This run uses the IHP SG13G2 PDK with a modified .lib file. The gates' delay, capacitance and power values were changed, so the results differ from those of the original IHP SG13G2. The other PDK files (.lef, .gds, wire RC) are unchanged.

<file path="src/rtl/button_conditioner_if.sv">
// rtl/button_conditioner_if.sv - raw button inputs and conditioned level/pulse outputs
// The slave side is the conditioner; the master side drives the switches and consumes the pulses.
interface button_conditioner_if #(
   parameter int N_BTN = 8
);
   logic [N_BTN-1:0] btn_n;
   logic [N_BTN-1:0] btn_level;
   logic [N_BTN-1:0] btn_press;
   logic [N_BTN-1:0] btn_release;
   logic [N_BTN-1:0] btn_repeat;

   modport master (
      output btn_n,
      input  btn_level,
      input  btn_press,
      input  btn_release,
      input  btn_repeat
   );

   modport slave (
      input  btn_n,
      output btn_level,
      output btn_press,
      output btn_release,
      output btn_repeat
   );
endinterface

</file>
<file path="src/rtl/button_conditioner.sv">
// rtl/button_conditioner.sv - per-button synchroniser, debouncer and press/release/repeat pulse generator
// Every bit is independent; all outputs are registered and line up with the debounced level edge.
module button_conditioner #(
   parameter int N_BTN           = 8,
   parameter int DEBOUNCE_CYCLES = 100000,
   parameter int REPEAT_DELAY    = 0,
   parameter int REPEAT_RATE     = 1
) (
   input  logic clk,
   input  logic rst,
   button_conditioner_if.slave bus
);
   localparam int CW     = $clog2(DEBOUNCE_CYCLES + 1);
   localparam int RMAX   = (REPEAT_DELAY > REPEAT_RATE) ? REPEAT_DELAY : REPEAT_RATE;
   localparam int RW     = $clog2(RMAX + 1);
   localparam bit REP_EN = (REPEAT_DELAY != 0);

   localparam logic [CW-1:0] DB_LAST    = CW'(DEBOUNCE_CYCLES - 1);
   localparam logic [RW-1:0] DELAY_LAST = RW'((REPEAT_DELAY > 0) ? REPEAT_DELAY - 1 : 0);
   localparam logic [RW-1:0] RATE_LAST  = RW'(REPEAT_RATE - 1);

   logic [N_BTN-1:0] sync1;
   logic [N_BTN-1:0] sync2;
   logic [N_BTN-1:0] s;
   logic [N_BTN-1:0] level_q;
   logic [N_BTN-1:0] press_q;
   logic [N_BTN-1:0] rel_q;
   logic [N_BTN-1:0] rpt_q;
   logic [N_BTN-1:0] rep_first;
   logic [N_BTN-1:0] toggle;
   logic [CW-1:0]    db_cnt  [N_BTN];
   logic [RW-1:0]    rep_cnt [N_BTN];

   assign s = ~sync2;

   always_comb begin
      toggle = '0;
      for (int i = 0; i < N_BTN; i++) begin
         toggle[i] = (s[i] != level_q[i]) && (db_cnt[i] == DB_LAST);
      end
   end

   always_ff @(posedge clk) begin
      if (rst) begin
         sync1     <= '1;
         sync2     <= '1;
         level_q   <= '0;
         press_q   <= '0;
         rel_q     <= '0;
         rpt_q     <= '0;
         rep_first <= '1;
         for (int i = 0; i < N_BTN; i++) begin
            db_cnt[i]  <= '0;
            rep_cnt[i] <= '0;
         end
      end else begin
         sync1 <= bus.btn_n;
         sync2 <= sync1;
         for (int i = 0; i < N_BTN; i++) begin
            press_q[i] <= 1'b0;
            rel_q[i]   <= 1'b0;
            rpt_q[i]   <= 1'b0;

            if (s[i] == level_q[i]) begin
               db_cnt[i] <= '0;
            end else if (toggle[i]) begin
               level_q[i] <= s[i];
               db_cnt[i]  <= '0;
               press_q[i] <= s[i];
               rel_q[i]   <= ~s[i];
            end else begin
               db_cnt[i] <= db_cnt[i] + 1'b1;
            end

            // The press cycle itself clears the repeat count, so no repeat can coincide with a press.
            if (!REP_EN || !level_q[i] || toggle[i]) begin
               rep_cnt[i]   <= '0;
               rep_first[i] <= 1'b1;
            end else if (rep_cnt[i] == (rep_first[i] ? DELAY_LAST : RATE_LAST)) begin
               rep_cnt[i]   <= '0;
               rep_first[i] <= 1'b0;
               rpt_q[i]     <= 1'b1;
            end else begin
               rep_cnt[i] <= rep_cnt[i] + 1'b1;
            end
         end
      end
   end

   assign bus.btn_level   = level_q;
   assign bus.btn_press   = press_q;
   assign bus.btn_release = rel_q;
   assign bus.btn_repeat  = rpt_q;
endmodule

</file>
<file path="src/flat_wrapper.sv">
// flat-port wrapper written by rule: the top's interface ports become plain ports
module button_conditioner_flat 
#(
   parameter int N_BTN           = 8,
   parameter int DEBOUNCE_CYCLES = 100000,
   parameter int REPEAT_DELAY    = 0,
   parameter int REPEAT_RATE     = 1
)
  (clk, rst, bus_btn_n, bus_btn_level, bus_btn_press, bus_btn_release, bus_btn_repeat);
  button_conditioner_if #(.N_BTN(N_BTN)) bus_i ();
  input  logic clk;
  input  logic rst;
  input wire logic [$bits(bus_i.btn_n)-1:0] bus_btn_n;
  output wire logic [$bits(bus_i.btn_level)-1:0] bus_btn_level;
  output wire logic [$bits(bus_i.btn_press)-1:0] bus_btn_press;
  output wire logic [$bits(bus_i.btn_release)-1:0] bus_btn_release;
  output wire logic [$bits(bus_i.btn_repeat)-1:0] bus_btn_repeat;
  assign bus_i.btn_n = bus_btn_n;
  assign bus_btn_level = bus_i.btn_level;
  assign bus_btn_press = bus_i.btn_press;
  assign bus_btn_release = bus_i.btn_release;
  assign bus_btn_repeat = bus_i.btn_repeat;
  button_conditioner #(.N_BTN(N_BTN), .DEBOUNCE_CYCLES(DEBOUNCE_CYCLES), .REPEAT_DELAY(REPEAT_DELAY), .REPEAT_RATE(REPEAT_RATE)) u_core (.clk(clk), .rst(rst), .bus(bus_i));
endmodule
</file>
<file path="config.mk">
export PLATFORM = ihp-sg13g2
export DESIGN_NAME = button_conditioner_flat
export DESIGN_NICKNAME = d
export VERILOG_FILES = /design/src/rtl/button_conditioner_if.sv /design/src/rtl/button_conditioner.sv /design/src/flat_wrapper.sv
export SDC_FILE = /design/constraint.sdc
export NUM_CORES = 1
export LEC_CHECK = 0
export ABC_AREA = 0
export BUFFER_PORTS_ARGS = -buffer_cell sg13g2_buf_2
export CAP_MARGIN = 40
export CORE_MARGIN = 20
export CORE_UTILIZATION = 55
export DETAILED_ROUTE_END_ITERATION = 12
export HOLD_SLACK_MARGIN = 0.06
export LIB_FILES = /design/modified/sg13g2_stdcell_typ_1p20V_25C.lib
export PLACE_DENSITY = 0.78
export SLEW_MARGIN = 10
export SYNTH_ARGS = -nofsm -noshare
export SYNTH_HDL_FRONTEND = slang
export SYNTH_SLANG_ARGS = --single-unit
export TNS_END_PERCENT = 10
</file>
<file path="constraint.sdc">
create_clock -name clk -period 1.6 [get_ports clk]
set_input_delay 0.08 -clock clk [delete_from_list [all_inputs] [get_ports clk]]
set_output_delay 0.08 -clock clk [all_outputs]
set_load 0.005 [all_outputs]
</file>
<file path="ihp-sg13g2_excerpts/config.mk">
# Some lines of ihp-sg13g2/config.mk
# The design's config.mk overrides what is set with ?=.
export DONT_USE_CELLS += \
sg13g2_lgcp_1 \
sg13g2_sighold \
sg13g2_slgcp_1 \
sg13g2_dfrbp_2
export CORE_MARGIN ?= 17.5
export PLACE_DENSITY ?= 0.65
export MIN_ROUTING_LAYER    ?= Metal2
export MAX_ROUTING_LAYER    ?= Metal5
</file>
<file path="ihp-sg13g2_excerpts/tech.lef">
# Some lines of ihp-sg13g2/lef/sg13g2_tech.lef
LAYER Metal1
  TYPE ROUTING ;
  DIRECTION HORIZONTAL ;
  PITCH 0.42 ;
  WIDTH 0.16 ;
END Metal1
LAYER Metal2
  TYPE ROUTING ;
  DIRECTION VERTICAL ;
  PITCH 0.48 ;
  WIDTH 0.20 ;
END Metal2
LAYER Metal3
  TYPE ROUTING ;
  DIRECTION HORIZONTAL ;
  PITCH 0.42 ;
  WIDTH 0.20 ;
END Metal3
LAYER Metal4
  TYPE ROUTING ;
  DIRECTION VERTICAL ;
  PITCH 0.48 ;
  WIDTH 0.20 ;
END Metal4
LAYER Metal5
  TYPE ROUTING ;
  DIRECTION HORIZONTAL ;
  PITCH 0.42 ;
  WIDTH 0.20 ;
END Metal5
# Some lines of ihp-sg13g2/lef/sg13g2_stdcell.lef
SITE CoreSite
  CLASS CORE ;
  SIZE 0.48 BY 3.78 ;
END CoreSite
</file>
<file path="ihp-sg13g2_excerpts/setRC.tcl">
# Some lines of ihp-sg13g2/setRC.tcl
# Resistance in kohm and capacitance in pF, per um of wire. Final timing uses extracted values instead.
set_layer_rc -layer Metal2 -resistance 2.53519E-03 -capacitance 1.69121E-04
set_layer_rc -layer Metal3 -resistance 1.54329E-03 -capacitance 1.82832E-04
set_layer_rc -layer Metal4 -resistance 6.31424E-04 -capacitance 1.66454E-04
set_layer_rc -layer Metal5 -resistance 6.84051E-04 -capacitance 8.57431E-05
set_wire_rc -signal -resistance 2.07259E-03 -capacitance 1.73072E-04
set_wire_rc -clock -resistance 2.48603E-03 -capacitance 1.44812E-04
</file>
<file path="ihp-sg13g2_excerpts/modified/cells.lib">
/* modified .lib: these are not the original PDK's values */
/* An excerpt, not the whole library; the values are the modified ones that the flow read. It holds,
   for a selection of cell families, the type with the most instances after synthesis (run 1). It
   also covers part of the worst setup path after layout (run 1). Delay tables are given for some
   arcs of that path, cut to the rows and columns near its slews and loads. The other tables are
   samples, cut to their first index points. Other cells, attributes and tables are omitted. */
/* /design/modified/sg13g2_stdcell_typ_1p20V_25C.lib (modified) */
library (sg13g2_stdcell_typ_1p20V_25C) {
  delay_model : table_lookup;
  capacitive_load_unit (1,pf);
  leakage_power_unit : "1pW";
  time_unit : "1ns";
  voltage_unit : "1V";
  nom_voltage : 1.2;
  power_lut_template (POWER_7x7ds1) {
    variable_1 : input_transition_time;
    variable_2 : total_output_net_capacitance;
  }
  lu_table_template (TIMING_DELAY_7x7ds1) {
    variable_1 : input_net_transition;
    variable_2 : total_output_net_capacitance;
  }
  power_lut_template (passive_POWER_7x1ds1) {
    variable_1 : input_transition_time;
  }
  cell (sg13g2_a221oi_1) {
    area : 14.5152;
    cell_leakage_power : 192.584;
    pin (Y) {
      direction : "output";
      function : "!((A1*A2)+(B1*B2)+C1)";
      timing () {
        related_pin : "A1";
        timing_sense : negative_unate;
        timing_type : combinational;
        cell_rise (TIMING_DELAY_7x7ds1) {
          index_1 ("0.0186, 0.0966");
          index_2 ("0.001, 0.0234, 0.039");
          values ( \
            "0.119605, 0.344232, 0.498312", \
            "0.151353, 0.378336, 0.532799" \
          );
        }
      }
    }
    pin (A1) {
      direction : "input";
      capacitance : 0.00261056;
    }
    pin (A2) {
      direction : "input";
      capacitance : 0.00264217;
    }
    pin (B1) {
      direction : "input";
      capacitance : 0.00257359;
    }
    pin (B2) {
      direction : "input";
      capacitance : 0.00265812;
    }
    pin (C1) {
      direction : "input";
      capacitance : 0.00251319;
    }
  }
  cell (sg13g2_and2_1) {
    area : 9.072;
    cell_leakage_power : 155.499;
    pin (X) {
      direction : "output";
      function : "(A*B)";
    }
    pin (A) {
      direction : "input";
      capacitance : 0.00266969;
    }
    pin (B) {
      direction : "input";
      capacitance : 0.00266293;
    }
  }
  cell (sg13g2_and4_2) {
    area : 16.3296;
    pin (X) {
      direction : "output";
      function : "(A*B*C*D)";
      timing () {
        related_pin : "A";
        timing_sense : positive_unate;
        timing_type : combinational;
        cell_rise (TIMING_DELAY_7x7ds1) {
          index_1 ("0.174, 0.3294");
          index_2 ("0.001, 0.0468");
          values ( \
            "0.364534, 0.545416", \
            "0.444505, 0.630533" \
          );
        }
      }
    }
    pin (A) {
      direction : "input";
      capacitance : 0.00249235;
    }
    pin (B) {
      direction : "input";
      capacitance : 0.00261721;
    }
    pin (C) {
      direction : "input";
      capacitance : 0.00261491;
    }
    pin (D) {
      direction : "input";
      capacitance : 0.00262196;
    }
  }
  cell (sg13g2_buf_1) {
    area : 7.2576;
    cell_leakage_power : 146.722;
    pin (X) {
      direction : "output";
      function : "A";
    }
    pin (A) {
      direction : "input";
      capacitance : 0.00178808;
    }
  }
  cell (sg13g2_buf_4) {
    area : 14.5152;
    pin (X) {
      direction : "output";
      function : "A";
      timing () {
        related_pin : "A";
        timing_sense : positive_unate;
        timing_type : combinational;
        cell_rise (TIMING_DELAY_7x7ds1) {
          index_1 ("0.0966, 0.174");
          index_2 ("0.001, 0.0936, 0.156");
          values ( \
            "0.150833, 0.253734, 0.312417", \
            "0.190372, 0.296588, 0.355044" \
          );
        }
      }
    }
    pin (A) {
      direction : "input";
      capacitance : 0.0029247;
    }
  }
  cell (sg13g2_dfrbpq_1) {
    area : 48.9888;
    cell_leakage_power : 954.665;
    pin (Q) {
      direction : "output";
      function : "IQ";
    }
    pin (CLK) {
      direction : "input";
      capacitance : 0.00246502;
      internal_power () {
        rise_power (passive_POWER_7x1ds1) {
          index_1 ("0.0186, 0.0966, 0.174");
          values ( \
            "0.0160179, 0.0154577, 0.015496" \
          );
        }
      }
    }
    pin (D) {
      direction : "input";
      capacitance : 0.00126346;
    }
    pin (RESET_B) {
      direction : "input";
      capacitance : 0.00452713;
    }
    ff (IQ,IQN) {
      clear : "RESET_B'";
      clocked_on : "CLK";
      next_state : "D";
    }
  }
  cell (sg13g2_dfrbpq_2) {
    area : 50.8032;
    pin (Q) {
      direction : "output";
      function : "IQ";
      timing () {
        related_pin : "CLK";
        timing_sense : non_unate;
        timing_type : rising_edge;
        cell_fall (TIMING_DELAY_7x7ds1) {
          index_1 ("0.0186, 0.0966");
          index_2 ("0.001, 0.0468, 0.078");
          values ( \
            "0.191815, 0.263544, 0.303862", \
            "0.235029, 0.306675, 0.347037" \
          );
        }
      }
    }
    pin (CLK) {
      direction : "input";
      capacitance : 0.00247336;
    }
    pin (D) {
      direction : "input";
      capacitance : 0.00126672;
    }
    pin (RESET_B) {
      direction : "input";
      capacitance : 0.00456634;
    }
    ff (IQ,IQN) {
      clear : "RESET_B'";
      clocked_on : "CLK";
      next_state : "D";
    }
  }
  cell (sg13g2_inv_1) {
    area : 5.4432;
    cell_leakage_power : 91.3546;
    pin (Y) {
      direction : "output";
      function : "!(A)";
      timing () {
        related_pin : "A";
        timing_sense : negative_unate;
        timing_type : combinational;
        cell_rise (TIMING_DELAY_7x7ds1) {
          index_1 ("0.0186, 0.0966");
          index_2 ("0.001, 0.0234");
          values ( \
            "0.0289962, 0.119705", \
            "0.0561651, 0.179604" \
          );
        }
      }
    }
    pin (A) {
      direction : "input";
      capacitance : 0.0030395;
    }
  }
  cell (sg13g2_mux2_1) {
    area : 18.144;
    cell_leakage_power : 248.802;
    pin (X) {
      direction : "output";
      function : "(!S*A0)+(S*A1)";
      timing () {
        related_pin : "A0";
        timing_sense : positive_unate;
        timing_type : combinational;
        cell_rise (TIMING_DELAY_7x7ds1) {
          index_1 ("0.0186, 0.0966");
          index_2 ("0.001, 0.0234, 0.039");
          values ( \
            "0.0777625, 0.147273, 0.190965", \
            "0.112718, 0.182556, 0.226343" \
          );
        }
      }
    }
    pin (A0) {
      direction : "input";
      capacitance : 0.00230786;
    }
    pin (A1) {
      direction : "input";
      capacitance : 0.00239423;
    }
    pin (S) {
      direction : "input";
      capacitance : 0.00419176;
    }
  }
  cell (sg13g2_nand4_1) {
    area : 10.8864;
    cell_leakage_power : 119.959;
    pin (Y) {
      direction : "output";
      function : "!(A*B*C*D)";
      timing () {
        related_pin : "A";
        timing_sense : negative_unate;
        timing_type : combinational;
        cell_rise (TIMING_DELAY_7x7ds1) {
          index_1 ("0.0186, 0.0966");
          index_2 ("0.001, 0.0234");
          values ( \
            "0.0365209, 0.121608", \
            "0.0703839, 0.179557" \
          );
        }
      }
    }
    pin (A) {
      direction : "input";
      capacitance : 0.00338782;
    }
    pin (B) {
      direction : "input";
      capacitance : 0.0035522;
    }
    pin (C) {
      direction : "input";
      capacitance : 0.0035743;
    }
    pin (D) {
      direction : "input";
      capacitance : 0.00353922;
    }
  }
  cell (sg13g2_nor2_1) {
    area : 7.2576;
    cell_leakage_power : 140.97;
    pin (Y) {
      direction : "output";
      function : "!(A+B)";
      internal_power () {
        related_pin : "B";
        rise_power (POWER_7x7ds1) {
          index_1 ("0.0186, 0.0966, 0.174");
          index_2 ("0.001, 0.0234");
          values ( \
            "0.00201821, 0.00239569", \
            "0.00194284, 0.00216684", \
            "0.00208206, 0.00214686" \
          );
        }
      }
    }
    pin (A) {
      direction : "input";
      capacitance : 0.00304068;
    }
    pin (B) {
      direction : "input";
      capacitance : 0.00291906;
    }
  }
  cell (sg13g2_nor3_1) {
    area : 9.072;
    pin (Y) {
      direction : "output";
      function : "!(A+B+C)";
      timing () {
        related_pin : "B";
        timing_sense : negative_unate;
        timing_type : combinational;
        cell_fall (TIMING_DELAY_7x7ds1) {
          index_1 ("0.0186, 0.0966");
          index_2 ("0.001, 0.0234");
          values ( \
            "0.0355683, 0.0998539", \
            "0.0721894, 0.16044" \
          );
        }
      }
    }
    pin (A) {
      direction : "input";
      capacitance : 0.00301098;
    }
    pin (B) {
      direction : "input";
      capacitance : 0.00302226;
    }
    pin (C) {
      direction : "input";
      capacitance : 0.00289876;
    }
  }
  cell (sg13g2_nor4_2) {
    area : 21.7728;
    pin (Y) {
      direction : "output";
      function : "!(A+B+C+D)";
      timing () {
        related_pin : "D";
        timing_sense : negative_unate;
        timing_type : combinational;
        cell_rise (TIMING_DELAY_7x7ds1) {
          index_1 ("0.0186, 0.0966, 0.174");
          index_2 ("0.001, 0.0468");
          values ( \
            "0.0809457, 0.441888", \
            "0.112498, 0.47519", \
            "0.135733, 0.510687" \
          );
        }
      }
    }
    pin (A) {
      direction : "input";
      capacitance : 0.00575888;
    }
    pin (B) {
      direction : "input";
      capacitance : 0.00571716;
    }
    pin (C) {
      direction : "input";
      capacitance : 0.00567206;
    }
    pin (D) {
      direction : "input";
      capacitance : 0.00553397;
    }
  }
  cell (sg13g2_o21ai_1) {
    area : 9.072;
    cell_leakage_power : 151.968;
    pin (Y) {
      direction : "output";
      function : "!((A1+A2)*B1)";
      timing () {
        related_pin : "A1";
        timing_sense : negative_unate;
        timing_type : combinational;
        cell_rise (TIMING_DELAY_7x7ds1) {
          index_1 ("0.0186, 0.0966, 0.174");
          index_2 ("0.001, 0.0234, 0.039");
          values ( \
            "0.070852, 0.237045, 0.350843", \
            "0.101069, 0.271394, 0.385492", \
            "0.120717, 0.300791, 0.415307" \
          );
        }
      }
    }
    pin (A1) {
      direction : "input";
      capacitance : 0.00286582;
    }
    pin (A2) {
      direction : "input";
      capacitance : 0.00283951;
    }
    pin (B1) {
      direction : "input";
      capacitance : 0.00272819;
    }
  }
  cell (sg13g2_or2_1) {
    area : 9.072;
    cell_leakage_power : 249.322;
    pin (X) {
      direction : "output";
      function : "(A+B)";
    }
    pin (A) {
      direction : "input";
      capacitance : 0.00195031;
    }
    pin (B) {
      direction : "input";
      capacitance : 0.00181472;
    }
  }
  cell (sg13g2_or4_1) {
    area : 14.5152;
    pin (X) {
      direction : "output";
      function : "(A+B+C+D)";
      timing () {
        related_pin : "A";
        timing_sense : positive_unate;
        timing_type : combinational;
        cell_fall (TIMING_DELAY_7x7ds1) {
          index_1 ("0.0186, 0.0966");
          index_2 ("0.001, 0.0234");
          values ( \
            "0.335385, 0.491926", \
            "0.382518, 0.539021" \
          );
        }
      }
    }
    pin (A) {
      direction : "input";
      capacitance : 0.0020444;
    }
    pin (B) {
      direction : "input";
      capacitance : 0.00197275;
    }
    pin (C) {
      direction : "input";
      capacitance : 0.00194687;
    }
    pin (D) {
      direction : "input";
      capacitance : 0.00188201;
    }
  }
  cell (sg13g2_tiehi) {
    area : 7.2576;
    cell_leakage_power : 117.874;
    pin (L_HI) {
      direction : "output";
      function : "1";
    }
  }
  cell (sg13g2_xnor2_1) {
    area : 14.5152;
    cell_leakage_power : 360.319;
    pin (Y) {
      direction : "output";
      function : "!(A^B)";
      timing () {
        related_pin : "A";
        timing_sense : non_unate;
        timing_type : combinational;
        cell_rise (TIMING_DELAY_7x7ds1) {
          index_1 ("0.0186, 0.0966, 0.174");
          index_2 ("0.001, 0.0234, 0.039");
          values ( \
            "0.0864898, 0.2964, 0.439392", \
            "0.130281, 0.347547, 0.491118", \
            "0.157485, 0.391724, 0.536534" \
          );
        }
      }
      internal_power () {
        related_pin : "B";
        rise_power (POWER_7x7ds1) {
          index_1 ("0.0186, 0.0966, 0.174");
          index_2 ("0.001, 0.0234");
          values ( \
            "0.00755693, 0.00752552", \
            "0.0072366, 0.00738636", \
            "0.0072419, 0.00739961" \
          );
        }
      }
    }
    pin (A) {
      direction : "input";
      capacitance : 0.00455365;
    }
    pin (B) {
      direction : "input";
      capacitance : 0.00412153;
    }
  }
}
</file>
Results with the modified .lib:
After elaboration in Yosys (flattened, before gate mapping)
Memory sizes are Yosys's and may differ from the RTL's. Index checks and enable logic that the tools add are counted.

Input port bits: 10. Memories: 1. Output and inout port bits: 32. Bits in writable memories: 136. Register bits: 40.

Bitwise logic cells: 49. Reductions and logical operators: 24. Equality and inequality tests: 24. Add/sub/neg operators: 8. Multiplexer cells: 114.

Memory list: u_core.db_cnt (depth 8, width 17, rd ports 8, clocked after Yosys merged registers in 0, wr ports 8, RTL line button_conditioner.sv:31) `logic [CW-1:0] db_cnt [N_BTN];`.

Operators by type and width (count): 17-bit 2-to-1 mux (24); 17-bit by 1-bit adder with 17-bit output, second input constant (8); 17-bit equality test, second input constant (8); 1-bit 2-to-1 mux (90); 1-bit inverter (24); 1-bit OR (24); 3-bit OR reduction (8); 2-bit AND reduction (8); 1-bit equality test (8); 1-bit logical AND (8); 1-bit inequality test (8); 8-bit inverter (1).

Depth between registers and ports, before layout
Gate-level depths: netlist (run 1).

Depth after elaboration: 9. Gate-level depth with buffers: 8. Gate-level depth less buffers: 4.

Least setup slack after synthesis (run 1)
No wires, ideal clock.

Path kind: reg2reg. From: memory u_core.db_cnt[1][39] (netlist name). To: memory u_core.db_cnt[1][42] (netlist name). Data arrival time: 1.540 ns. Stages on the path, launching flop included: 8. Buffers on the path: 3. Setup time: 0.153 ns. Data required time: 1.447 ns. Slack: -0.094 ns. Cell sequence: dfrbpq_1 buf_8 or4_1 nor4_2 and4_1 buf_8 buf_8 nor3_1.

RTL lines (RTL line): start, declared (button_conditioner.sv:31).

Use of the excerpt's cells after synthesis (run 1)
Instances and area: dfrbpq_1 (count 176, area 8622.0 µm²); nor2_1 (count 91, area 660.4 µm²); xnor2_1 (count 88, area 1277.3 µm²); nor3_1 (count 85, area 771.1 µm²); buf_1 (count 62, area 450.0 µm²); nand4_1 (count 51, area 555.2 µm²); inv_1 (count 27, area 147.0 µm²); or2_1 (count 22, area 199.6 µm²); and2_1 (count 20, area 181.4 µm²); buf_4 (count 18, area 261.3 µm²); a221oi_1 (count 7, area 101.6 µm²); o21ai_1 (count 7, area 63.5 µm²); or4_1 (count 4, area 58.1 µm²); nor4_2 (count 3, area 65.3 µm²); mux2_1 (count 2, area 36.3 µm²); tiehi (count 1, area 7.3 µm²); other types (18) (count 277, area 3382.0 µm²); all cells (count 941, area 16839.4 µm²).

Cell delays on the worst setup path of the routed design (run 1)
Extracted parasitics: loads include the wires, and delays are computed at the effective capacitance, not at the whole load.

Path kind: reg2reg. Clock arrival at the launching flip-flop: 0.4776 ns.

Arc by arc: dfrbpq_2 (arc CLK -> Q, transitions rise -> fall, input wire delay 0.0000 ns, input transition 0.0342 ns, output load 0.0079 pF, arc delay 0.2112 ns, output arrival 0.6888 ns); or4_1 (arc A -> X, transitions fall -> fall, input wire delay 0.0001 ns, input transition 0.0303 ns, output load 0.0112 pF, arc delay 0.4138 ns, output arrival 1.1027 ns); nor4_2 (arc D -> Y, transitions fall -> rise, input wire delay 0.0002 ns, input transition 0.1206 ns, output load 0.0102 pF, arc delay 0.1930 ns, output arrival 1.2959 ns); and4_2 (arc A -> X, transitions rise -> rise, input wire delay 0.0000 ns, input transition 0.2005 ns, output load 0.0193 pF, arc delay 0.4506 ns, output arrival 1.7465 ns); buf_4 (arc A -> X, transitions rise -> rise, input wire delay 0.0003 ns, input transition 0.1342 ns, output load 0.0271 pF, arc delay 0.1993 ns, output arrival 1.9460 ns); nor3_1 (arc B -> Y, transitions rise -> fall, input wire delay 0.0005 ns, input transition 0.0626 ns, output load 0.0025 pF, arc delay 0.0615 ns, output arrival 2.0081 ns).

Data arrival time: 2.0081 ns. Data required time: 1.9270 ns. Slack: -0.0810 ns.

Results with the modified .lib:
==> results.ini, run 1 <==
[yosys]
synth_commonest_cells=176 x dfrbpq_1, 91 x nor2_1, 88 x xnor2_1
avgSynthCellArea_um2=17.90
synth_area_leaders=dfrbpq_1 51%, xnor2_1 7.6%, nor3_1 4.6%, nor2_1 3.9%, xor2_1 3.5%
synthCells=941
ys_ff_latch=176
synth_area_mm2=0.01684
yosysTopAreaCell=dfrbpq_1
synth_top_area_share_pct=51.20
ys_types=34
synth_most_common_cell=dfrbpq_1
yosys_warnings=1
yosysSeqAreaShare_pct=51.20
synthFlopType=dfrbpq_1

[critical_path]
crit_type=flip-flop to flip-flop
slowest_delay_ps=450
critPathRequiredTime_ps=1930
cp_slowest_cell=and4_2
cpLargestDelayFamily=simple AND/OR/NAND/NOR gates
cp.arrival_ps=2010
critPathCaptureType=flip-flop
path_max_fanout=6
crit_buf_inv=1
crit_path_cell_trace=or4_1 > nor4_2 > and4_2 > buf_4 > nor3_1
crit_path_start_kind=flip-flop

[clock_tree]
clk_path_buf_depth=3
root_buffer=buf_8
clk_pin_slew_ps=30
cts_tree=done
cts_sinks=176
ctsHtreeMaxLevel=5
clk_latency_ps=480
numCtsBuffers=49

[die]
io-pin-count=42
design.core.area_mm2=0.02972
fp.dieH_um=215.0
rows=45
dieArea_mm2=0.04621
die_x_um=215.0
nWellTaps=0
start_util_pct=56.66

[cells_and_area]
finish.net_count=1234
stdcell_area_mm2=0.02007
fillers=1415
multi_input_area_mm2=0.006701
regArea_mm2=0.008633
drive_above_1_share_pct=13.33
areaGrowthSynthToFinish_pct=19.17
n_antenna_cell=0
fin_cells=1238

[route]
wl_per_cell_um=20.07
routed_wl_mm=24.85
ant_nets=0
drt-initial-drc-count=329
dr.pass1.iters=4
drc=0
avgViaCountPerCell=5.497
vias=6805

[timing]
max_freq_ghz=0.5949
worstMarginPinSlew_ps=388.4
fin_crit_sh_pct=105.1
finalSetupViolations=15
maxSlewHeadroom_pct=84.51
drv_fanout=1
min_period_ps=1681
finalClockSkew_ps=6.925
timing.final.ws_setup_ps=-81.05
drv_slew=0
grt_setup_unrepaired=true
finalHoldViolCount=0

[power]
leakage_nw=1346
power_report.internal_total_mw=11.90
seq_power_share_pct=65.0
combPwrFrac_pct=1.0
swShare_pct=10.19
clkPwrFrac_pct=34.0
peakVddDrop_mv=10.67
p_sw_mw=1.351
pwr_density_cell_mw_per_mm2=660.4

[global_routing]
grt_overflow=0
antenna_found_initial=0
grt_max_degree=17
grt_usage_pct=7.307
grt_pass1_wl_mm=40.95
grt_pass1_vias=6937

[outcome]
violations=max-fanout violations, negative setup slack
status=finished with violations

[placed_design]
hpwl_mm=17.48
postPlaceCellArea_mm2=0.01787
place_congestion=0.4832
dp_cells=1153
port_buffers=33

[hold_path]
hold_path_class=input port to flip-flop

[flow_run]
cap_viol_max_count=0

-- worst register-to-register path, delay by kind of cell (launching register included) --
kind                   cells  stage delay [ps]
buffers and inverters      1              200
AND/OR/NAND/NOR            4             1110
flip-flops                 1              210
-- path summary, 6_finish.rpt --
kind | from | to | slack, ps | depth (start not counted)
max | u_core.db_cnt[1][39] | u_core.db_cnt[1][35] | -80 | 5
min | bus_btn_n[4] | u_core.sync1[4] | 330 | 3
min reg2reg | u_core.sync2[0] | u_core.bus.btn_press[0] | 350 | 1
max reg2reg | u_core.db_cnt[1][39] | u_core.db_cnt[1][35] | -80 | 5
-- per-stage QoR --
stage	hold WS (ps)	worst slack, ps	util, %	power [mW]	setup TNS [ps]
6_report	331.3	-81.05	67.52	13.25	-792.9
5_1_grt	307.7	-150.6	67.52	13.56	-3127
4_1_cts	297.1	-26.94	66.56	13.31	-223.7
3_5_place_dp	322.8	-22.84	60.12	8.819	-59.57
3_3_place_gp	318.9	20.86	60.12	8.816	0
2_1_floorplan	233.2	-56.70	-	8.800	-833.2
-- cell usage in the layout (no fill, tap or decap), drive strengths merged, types with 9 or more instances in the layout --
cell / instances
nor4: 51
tiehi: 176
xor2: 41
nand3: 43
nor3: 96
and4: 16
and2: 20
xnor2: 88
inv: 28
dfrbpq: 176
or2: 22
nand2: 40
buf: 227
and3: 10
dlygate4sd3: 9
nor2: 91
nand4: 51
-- state kept, by name (all words and copies together) (netlist names) --
name,cells
u_core.db_cnt,136
u_core.bus.btn_level,8
u_core.bus.btn_press,8
u_core.bus.btn_release,8
u_core.sync1,8
u_core.sync2,8
-- per-layer routing --
layer   wire, um  up-vias  global-route usage (%)
Metal2     14470     2956                   19.32
Metal5        16        -                       0
Metal3      9895      119                   10.84
Metal4       469        4                       0
Metal1         -     3726                       -
-- kinds of logic after synthesis --
logic type                synth area share, %
buffers and inverters                   9.633
AOI/OAI and AO/OA                       1.552
and+or+nand+nor                         26.19
DFF                                     51.20
other                                 0.08620
xor gates and xnor gates                11.12
muxes                                  0.2155
-- timing repair --
action / CTS / global route
pin swaps: 4 / 20
setup buffers: 0 / 11
resized for setup: 8 / 42
hold buffers: 9 / 0
endpoints found under the setup margin: 35 / 136
hold endpoints to repair: 9 / 0
-- power by group through the flow --
stage / logic, mW / clock network, mW / registers [mW]
after floorplan: 0.0992 / 0 / 8.70
after global placement: 0.110 / 0 / 8.71
after detailed placement: 0.112 / 0 / 8.71
after CTS: 0.126 / 4.58 / 8.61
after global routing: 0.158 / 4.79 / 8.60
final: 0.137 / 4.50 / 8.61
-- final cells by class --
type	count	share of cell area [%]
flip-flops and latches	176	43.02
multi-input cells	614	33.39
clock buffers	65	8.653
repair buffers	171	7.514
tie cells	184	6.655
inverters	28	0.7685
Power figures use the tool's default switching activity.
==> run 2, diff against run 1 <==
--- a/config.mk
+++ b/config.mk
@@ -8,7 +8,6 @@
 export ABC_AREA = 0
 export BUFFER_PORTS_ARGS = -buffer_cell sg13g2_buf_2
 export CAP_MARGIN = 40
-export CORE_MARGIN = 20
 export CORE_UTILIZATION = 55
 export DETAILED_ROUTE_END_ITERATION = 12
 export HOLD_SLACK_MARGIN = 0.06
Results with the modified .lib:
==> run 2 against run 1 <==
The run still ends with max-fanout violations, negative setup slack unresolved. Die area decreased by 4.6%. Combinational power about the same. Non-clock buffer count increased by 5. Cell count increased by 0.40%. Core utilization increased by 0.43 points. Critical path depth unchanged. Worst setup slack improved by 54 ps. Sequential cell count unchanged. Register-to-register slack improved by 50 ps. Hold slack got worse by 1.2 ps.
==> results.ini, run 2 (same netlist as run 1, synthesis figures left out) <==
[outcome]
status=finished with violations
violations=max-fanout violations, negative setup slack

[clock_tree]
cts_sinks=176  ; unchanged
ctsHtreeMaxLevel=5  ; unchanged
root_buffer=buf_8
clk_latency_ps=480  ; about the same
clk_path_buf_depth=3  ; unchanged
clk_pin_slew_ps=40  ; about the same
cts_tree=done
numCtsBuffers=49  ; unchanged

[die]
fp.dieH_um=210.0  ; -2.3%
dieArea_mm2=0.04409  ; -4.6%
rows=45  ; unchanged
design.core.area_mm2=0.02964  ; -0.27%
nWellTaps=0  ; unchanged
start_util_pct=56.82  ; +0.16 points
die_x_um=210.0  ; -2.3%
io-pin-count=42  ; unchanged

[global_routing]
antenna_found_initial=0  ; unchanged
grt_pass1_wl_mm=41.52  ; +1.4%
grt_overflow=0  ; unchanged
grt_pass1_vias=6997  ; +0.86%
grt_max_degree=17  ; unchanged
grt_usage_pct=7.693  ; +0.39 points

[timing]
tns_ps=-230.0  ; +562.9 ps
fin_crit_sh_pct=101.7  ; -3.4 points
maxSlewHeadroom_pct=81.99  ; -2.5 points
drv_slew=0  ; unchanged
finalSetupViolations=17  ; +2
worstMarginPinSlew_ps=451.5  ; +63.10 ps
max_freq_ghz=0.6147  ; +3.3%
finalHoldViolCount=0  ; unchanged
grt_setup_unrepaired=true
drv_fanout=1  ; unchanged
timing.final.ws_setup_ps=-26.73  ; +54.32 ps
min_period_ps=1627  ; -54.32 ps
holdWs_ps=330.1  ; -1.197 ps
finalClockSkew_ps=6.558  ; -0.3666 ps

[route]
routed_wl_mm=25.43  ; +2.3%
avgViaCountPerCell=5.657  ; +2.9%
ant_nets=0  ; unchanged
vias=7032  ; +3.3%
drt-initial-drc-count=382  ; +16%
dr.pass1.iters=5  ; +1
wl_per_cell_um=20.45  ; +1.9%
drc=0  ; unchanged

[power]
pwr_density_cell_mw_per_mm2=658.3  ; -0.31%
swShare_pct=10.23  ; +0.037 points
p_sw_mw=1.356  ; +0.41%
power_report.internal_total_mw=11.90  ; about the same
p_total_mw=13.26  ; about the same
leakage_nw=1345  ; about the same
seq_power_share_pct=64.9  ; about the same
combPwrFrac_pct=1.1  ; about the same
peakVddDrop_mv=6.170  ; -42%
clkPwrFrac_pct=34.0  ; about the same

[critical_path]
crit_path_cell_trace=and4_1 > buf_2 > and3_1 > nand3_1 > a221oi_1
path_max_fanout=3  ; -3
cp_slowest_cell=and4_1
worstRegToRegCells=5  ; unchanged
reg2reg_from=u_core.db_cnt[1][37]
crit_type=flip-flop to flip-flop
critPathCaptureType=flip-flop
cp.arrival_ps=1930  ; -80 ps
r2r_setup_slack_ps=-30  ; +50 ps
crit_path_start_kind=flip-flop
reg2reg_to=u_core.bus.btn_level[6]
critPathRequiredTime_ps=1900  ; -30 ps
slowest_delay_ps=350  ; -100 ps

[cells_and_area]
layout_commonest_cell=tiehi
fillers=1351  ; -4.5%
fin_cells=1243  ; +0.40%
finish.net_count=1239  ; +0.41%
final_cell_mix=176 x tiehi, 170 x dfrbpq_1, 98 x buf_1
n_antenna_cell=0  ; unchanged
drive_above_1_share_pct=13.84  ; +0.51 points
final_util_pct=67.95  ; +0.43 points
regMostFlops=u_core.db_cnt
largest_register_ffs=136  ; unchanged
areaGrowthSynthToFinish_pct=19.60
stdcell_area_mm2=0.02014  ; +0.36%

[flow_run]
cap_viol_max_count=0  ; unchanged

[placed_design]
postPlaceCellArea_mm2=0.01791  ; +0.25%
place_congestion=0.4755  ; -1.6%
port_buffers=33  ; unchanged
dp_cells=1159  ; +0.52%
place_ws_ps=-53.90  ; -31.06 ps
hpwl_mm=17.83  ; +2.0%

[hold_path]
whs_path_depth=3  ; unchanged
hold_path_class=input port to flip-flop
hp-start=bus_btn_n[2]
whs_endpoint=u_core.sync1[2]

-- run 2: changes by cell type in the layout (fill, tap and decap cells not counted), sizes merged --
cell	change
buf	+5
-- run 2: power groups by stage --
stage | Combinational [mW] | Clock [mW] | Sequential, mW
after floorplan | 0.0992 | 0 | 8.70
after global placement | 0.110 | 0 | 8.71
after detailed placement | 0.112 | 0 | 8.71
after CTS | 0.126 | 4.56 | 8.61
after global routing | 0.163 | 4.76 | 8.60
final | 0.140 | 4.51 | 8.61
-- run 2: layout make-up --
type	count	area, um^2	share of cell area, %
tie cells	184	1335	6.631
multi-input cells	614	6721	33.37
clock buffers	65	1736	8.622
repair buffers	176	1560	7.748
inverters	28	154.2	0.7658
flip-flops and latches	176	8633	42.86
-- run 2: worst max path at each step --
stage,startpoint,to,slack [ps],cells after the start
floorplan,u_core.db_cnt[1][39],u_core.db_cnt[1][42],-60,7
global placement,u_core.db_cnt[0][3],u_core.db_cnt[0][10],30,5
detailed placement,u_core.db_cnt[0][36],u_core.db_cnt[0][47],-50,5
CTS,u_core.db_cnt[1][34],u_core.bus.btn_level[6],-50,6
global route,u_core.db_cnt[0][56],u_core.db_cnt[0][58],-130,5
finish,u_core.db_cnt[1][37],u_core.bus.btn_level[6],-30,5
-- run 2: routing by layer --
layer / GRT usage [%] / part of all wire (%) / vias up / wire [um]
Metal3: 11.27 / 41 / 154 / 10400
Metal4: 0.05987 / 2.7 / 0 / 684
Metal5: 0 / 0 / - / 0
Metal1: - / - / 3724 / -
Metal2: 20.48 / 56 / 3154 / 14340
-- run 2: timing repair --
item | 4_1_cts | 5_1_grt
pin swaps | 4 | 36
setup buffers | 1 | 9
hold buffers | 9 | 0
hold endpoints to repair | 12 | 0
endpoints found under the setup margin | 18 | 136
gates resized for setup | 0 | 57
-- run 2: critical path: cells and delay by family, from the launching register on --
| kind | cells | cell delay [ps] |
|---|---|---|
| AO/OA/AOI/OAI | 1 | 210 |
| buffers and inverters | 1 | 150 |
| flip-flops | 1 | 210 |
| AND/OR/NAND/NOR | 3 | 860 |
==> run 3, diff against run 2 <==
--- a/config.mk
+++ b/config.mk
@@ -5,10 +5,10 @@
 export SDC_FILE = /design/constraint.sdc
 export NUM_CORES = 1
 export LEC_CHECK = 0
-export ABC_AREA = 0
+export ABC_AREA = 1
 export BUFFER_PORTS_ARGS = -buffer_cell sg13g2_buf_2
 export CAP_MARGIN = 40
-export CORE_UTILIZATION = 55
+export CORE_UTILIZATION = 54
 export DETAILED_ROUTE_END_ITERATION = 12
 export HOLD_SLACK_MARGIN = 0.06
 export LIB_FILES = /design/modified/sg13g2_stdcell_typ_1p20V_25C.lib
Results with the modified .lib:
==> run 3 against run 2 <==
The run still ends with max-fanout violations, negative setup slack unresolved. Clock power barely moved. Clock skew rose by 1.1 ps. Global-route usage rose by 0.38 points. Maximum frequency fell by 23%. Critical endpoint is now u_core.db_cnt[1][49]. Largest power group unchanged.
==> results.ini, run 3 <==
[route]
avgViaCountPerCell=4.886  ; -14%
vias=6523  ; -7.2%
wl_per_cell_um=17.65  ; -14%
drc=0  ; unchanged
drt-initial-drc-count=379  ; -0.79%
ant_nets=0  ; unchanged
routed_wl_mm=23.57  ; -7.3%
dr.pass1.iters=4  ; -1

[critical_path]
reg2reg_to=u_core.db_cnt[1][49]
cp.arrival_ps=2470  ; +540 ps
crit_path_cell_trace=nand2_2 > nor2b_2 > nand2_2 > nor2b_2 > nand2_2 > nor2b_2 > nand2_2 > nor2b_2 > nand2_2 > nor3_2 > nand3_1 > nor2_2 > buf_2 > nor3_2
crit_type=flip-flop to flip-flop
reg2reg_from=u_core.db_cnt[1][35]
slowest_delay_ps=270  ; -80 ps
cp_slowest_cell=nand3_1
critPathRequiredTime_ps=1940  ; +40 ps
crit_path_start_kind=flip-flop
worstRegToRegCells=14  ; +9
path_common_cell=nand2_2
r2r_setup_slack_ps=-530  ; -500 ps
crit_buf_inv=1  ; unchanged
cpLargestDelayFamily=simple AND/OR/NAND/NOR gates
critPathCaptureType=flip-flop
path_max_fanout=3  ; unchanged
cp.depth=14  ; +9

[yosys]
ys_types=23  ; -32%
synth_commonest_cells=180 x nor2_1, 176 x dfrbpq_1, 145 x inv_1
synth_top_area_share_pct=60.32  ; +9.1 points
ys_ff_latch=176  ; unchanged
yosysTopAreaCell=dfrbpq_1
synth_area_mm2=0.01429  ; -15%
yosysSeqAreaShare_pct=60.32  ; +9.1 points
synthCells=865  ; -8.1%
synth_most_common_cell=nor2_1
yosys_warnings=1  ; unchanged
synth_area_leaders=dfrbpq_1 60%, nor2_1 9.1%, nor3_1 7.1%, inv_1 5.5%, nand2_1 2.5%
synthFlopType=dfrbpq_1
avgSynthCellArea_um2=16.52  ; -7.7%

[die]
io-pin-count=42  ; unchanged
design.core.area_mm2=0.02576  ; -13%
die_x_um=197.7  ; -5.8%
fp.dieH_um=197.7  ; -5.8%
rows=42  ; -6.7%
nWellTaps=0  ; unchanged
dieArea_mm2=0.03908  ; -11%
start_util_pct=55.49  ; -1.3 points

[clock_tree]
cts_tree=done
clk_path_buf_depth=3  ; unchanged
root_buffer=buf_8
clk_latency_ps=480  ; about the same
cts_sinks=176  ; unchanged
clk_pin_slew_ps=40  ; about the same
numCtsBuffers=49  ; unchanged
ctsHtreeMaxLevel=5  ; unchanged

[timing]
max_freq_ghz=0.4703  ; -23%
worstMarginPinSlew_ps=290.7  ; -160.8 ps
maxSlewHeadroom_pct=88.41  ; +6.4 points
drv_slew=0  ; unchanged
holdWs_ps=317.3  ; -12.81 ps
fin_crit_sh_pct=132.9  ; +31 points
timing.final.ws_setup_ps=-526.1  ; -499.4 ps
grt_setup_unrepaired=true
drv_fanout=1  ; unchanged
min_period_ps=2126  ; +499.4 ps
finalHoldViolCount=0  ; unchanged
finalClockSkew_ps=7.705  ; +1.147 ps
finalSetupViolations=72  ; +55

[placed_design]
postPlaceCellArea_mm2=0.01694  ; -5.4%
place_congestion=0.4780  ; +0.53%
hpwl_mm=15.45  ; -13%
port_buffers=33  ; unchanged

[cells_and_area]
drive_above_1_share_pct=19.78  ; +5.9 points
stdcell_area_mm2=0.01972  ; -2.1%
layout_commonest_cell=tiehi
n_antenna_cell=0  ; unchanged
regMostFlops=u_core.db_cnt
final_cell_mix=176 x tiehi, 167 x nor2_1, 167 x buf_1
finish.net_count=1331  ; +7.4%
areaGrowthSynthToFinish_pct=37.94
largest_register_ffs=136  ; unchanged

[power]
peakVddDrop_mv=9.214  ; +49%
leakage_nw=936.2  ; -30%
pwr_density_cell_mw_per_mm2=673.2  ; +2.3%

[hold_path]
hold_path_class=input port to flip-flop
hp-start=bus_btn_n[7]
whs_endpoint=u_core.sync1[7]
whs_path_depth=4  ; +1

[outcome]
status=finished with violations
violations=max-fanout violations, negative setup slack

[global_routing]
grt_usage_pct=8.071  ; +0.38 points
grt_pass1_vias=6702  ; -4.2%
grt_pass1_wl_mm=38.28  ; -7.8%
grt_max_degree=17  ; unchanged
grt_overflow=0  ; unchanged
antenna_found_initial=0  ; unchanged

[flow_run]
cap_viol_max_count=0  ; unchanged

==> run 3: cell types whose count changed after synthesis, moves of 32 or more <==
cell	delta
xor2_1	-41
buf_1	-37
nor4_1	-32
inv_1	+118
xnor2_1	-65
nor2_1	+89
==> run 3: final cells by class <==
cell class	count	area (um^2)
tie	184	1335
inverter	145	814.7
fill	1034	6040
sequential	176	8644
multi-input combinational	517	5060
timing repair buffer	248	2126
clock buffer	65	1736
==> run 3: per-layer routing <==
layer	vias up	GRT usage [%]	routed length, um
Metal5	-	0	0
Metal4	0	0.1701	768
Metal3	127	11.25	8722
Metal2	2738	22.08	14080
Metal1	3658	-	-
==> run 3: timing repair <==
action                                 4_1_cts  5_1_grt
hold buffers                                11        0
endpoints found under the hold margin       11        0
setup endpoints to repair                  106      138
setup buffers                               33       16
gates resized for setup                     43       77
pin swaps                                   10       20
==> run 3: power by group <==
part	switching, mW	internal (mW)
logic	0.0954	0.0488
registers	0.00821	8.60
clock network	1.26	3.26
total	1.37	11.9
==> run 3: how the worst max path moves through the flow <==
stage / start / to / slack [ps]
final: u_core.db_cnt[1][35] / u_core.db_cnt[1][49] / -530
after global routing: u_core.db_cnt[1][34] / u_core.db_cnt[1][50] / -700
after CTS: u_core.db_cnt[1][52] / u_core.db_cnt[1][66] / -300
after detailed placement: u_core.db_cnt[1][52] / u_core.db_cnt[1][66] / -290
after global placement: u_core.db_cnt[1][35] / u_core.db_cnt[1][50] / -160
after floorplan: u_core.db_cnt[1][35] / u_core.db_cnt[1][50] / -290
==> run 3: per-stage QoR <==
stage                     cells  worst slack, ps  utilization, %  power (mW)  TNS (ps)
after floorplan            1047           -294.5               -       8.783     -6348
after global placement     1217           -155.2           65.77       8.810     -3178
final                      1335           -526.1           76.55       13.27    -11900
after global routing       1335           -704.8           76.55       13.56    -24980
after CTS                  1326           -300.5           74.95       13.31     -7782
after detailed placement   1217           -288.4           65.77       8.813     -6828
==> run 3: cell families (layout without fill, tap and decap cells) <==
group                     after synthesis  count (layout)  share of synthesized area (%)
AOI/OAI and AO/OA                      29              29                          1.917
other                                   2             184                         0.1015
buffers and inverters                 170             458                          6.791
DFF                                   176             176                          60.32
and+or+nand+nor                       465             465                          28.54
xor gates and xnor gates               23              23                          2.336
==> run 3: worst reg2reg max path, stage delays in order, from the launching register on <==
cell and delay [ps]:
dfrbpq_2 220, nand2_2 90, nor2b_2 100, nand2_2 100
nor2b_2 120, nand2_2 110, nor2b_2 110, nand2_2 110
nor2b_2 120, nand2_2 100, nor3_2 160, nand3_1 270
nor2_2 180, buf_2 150, nor3_2 50
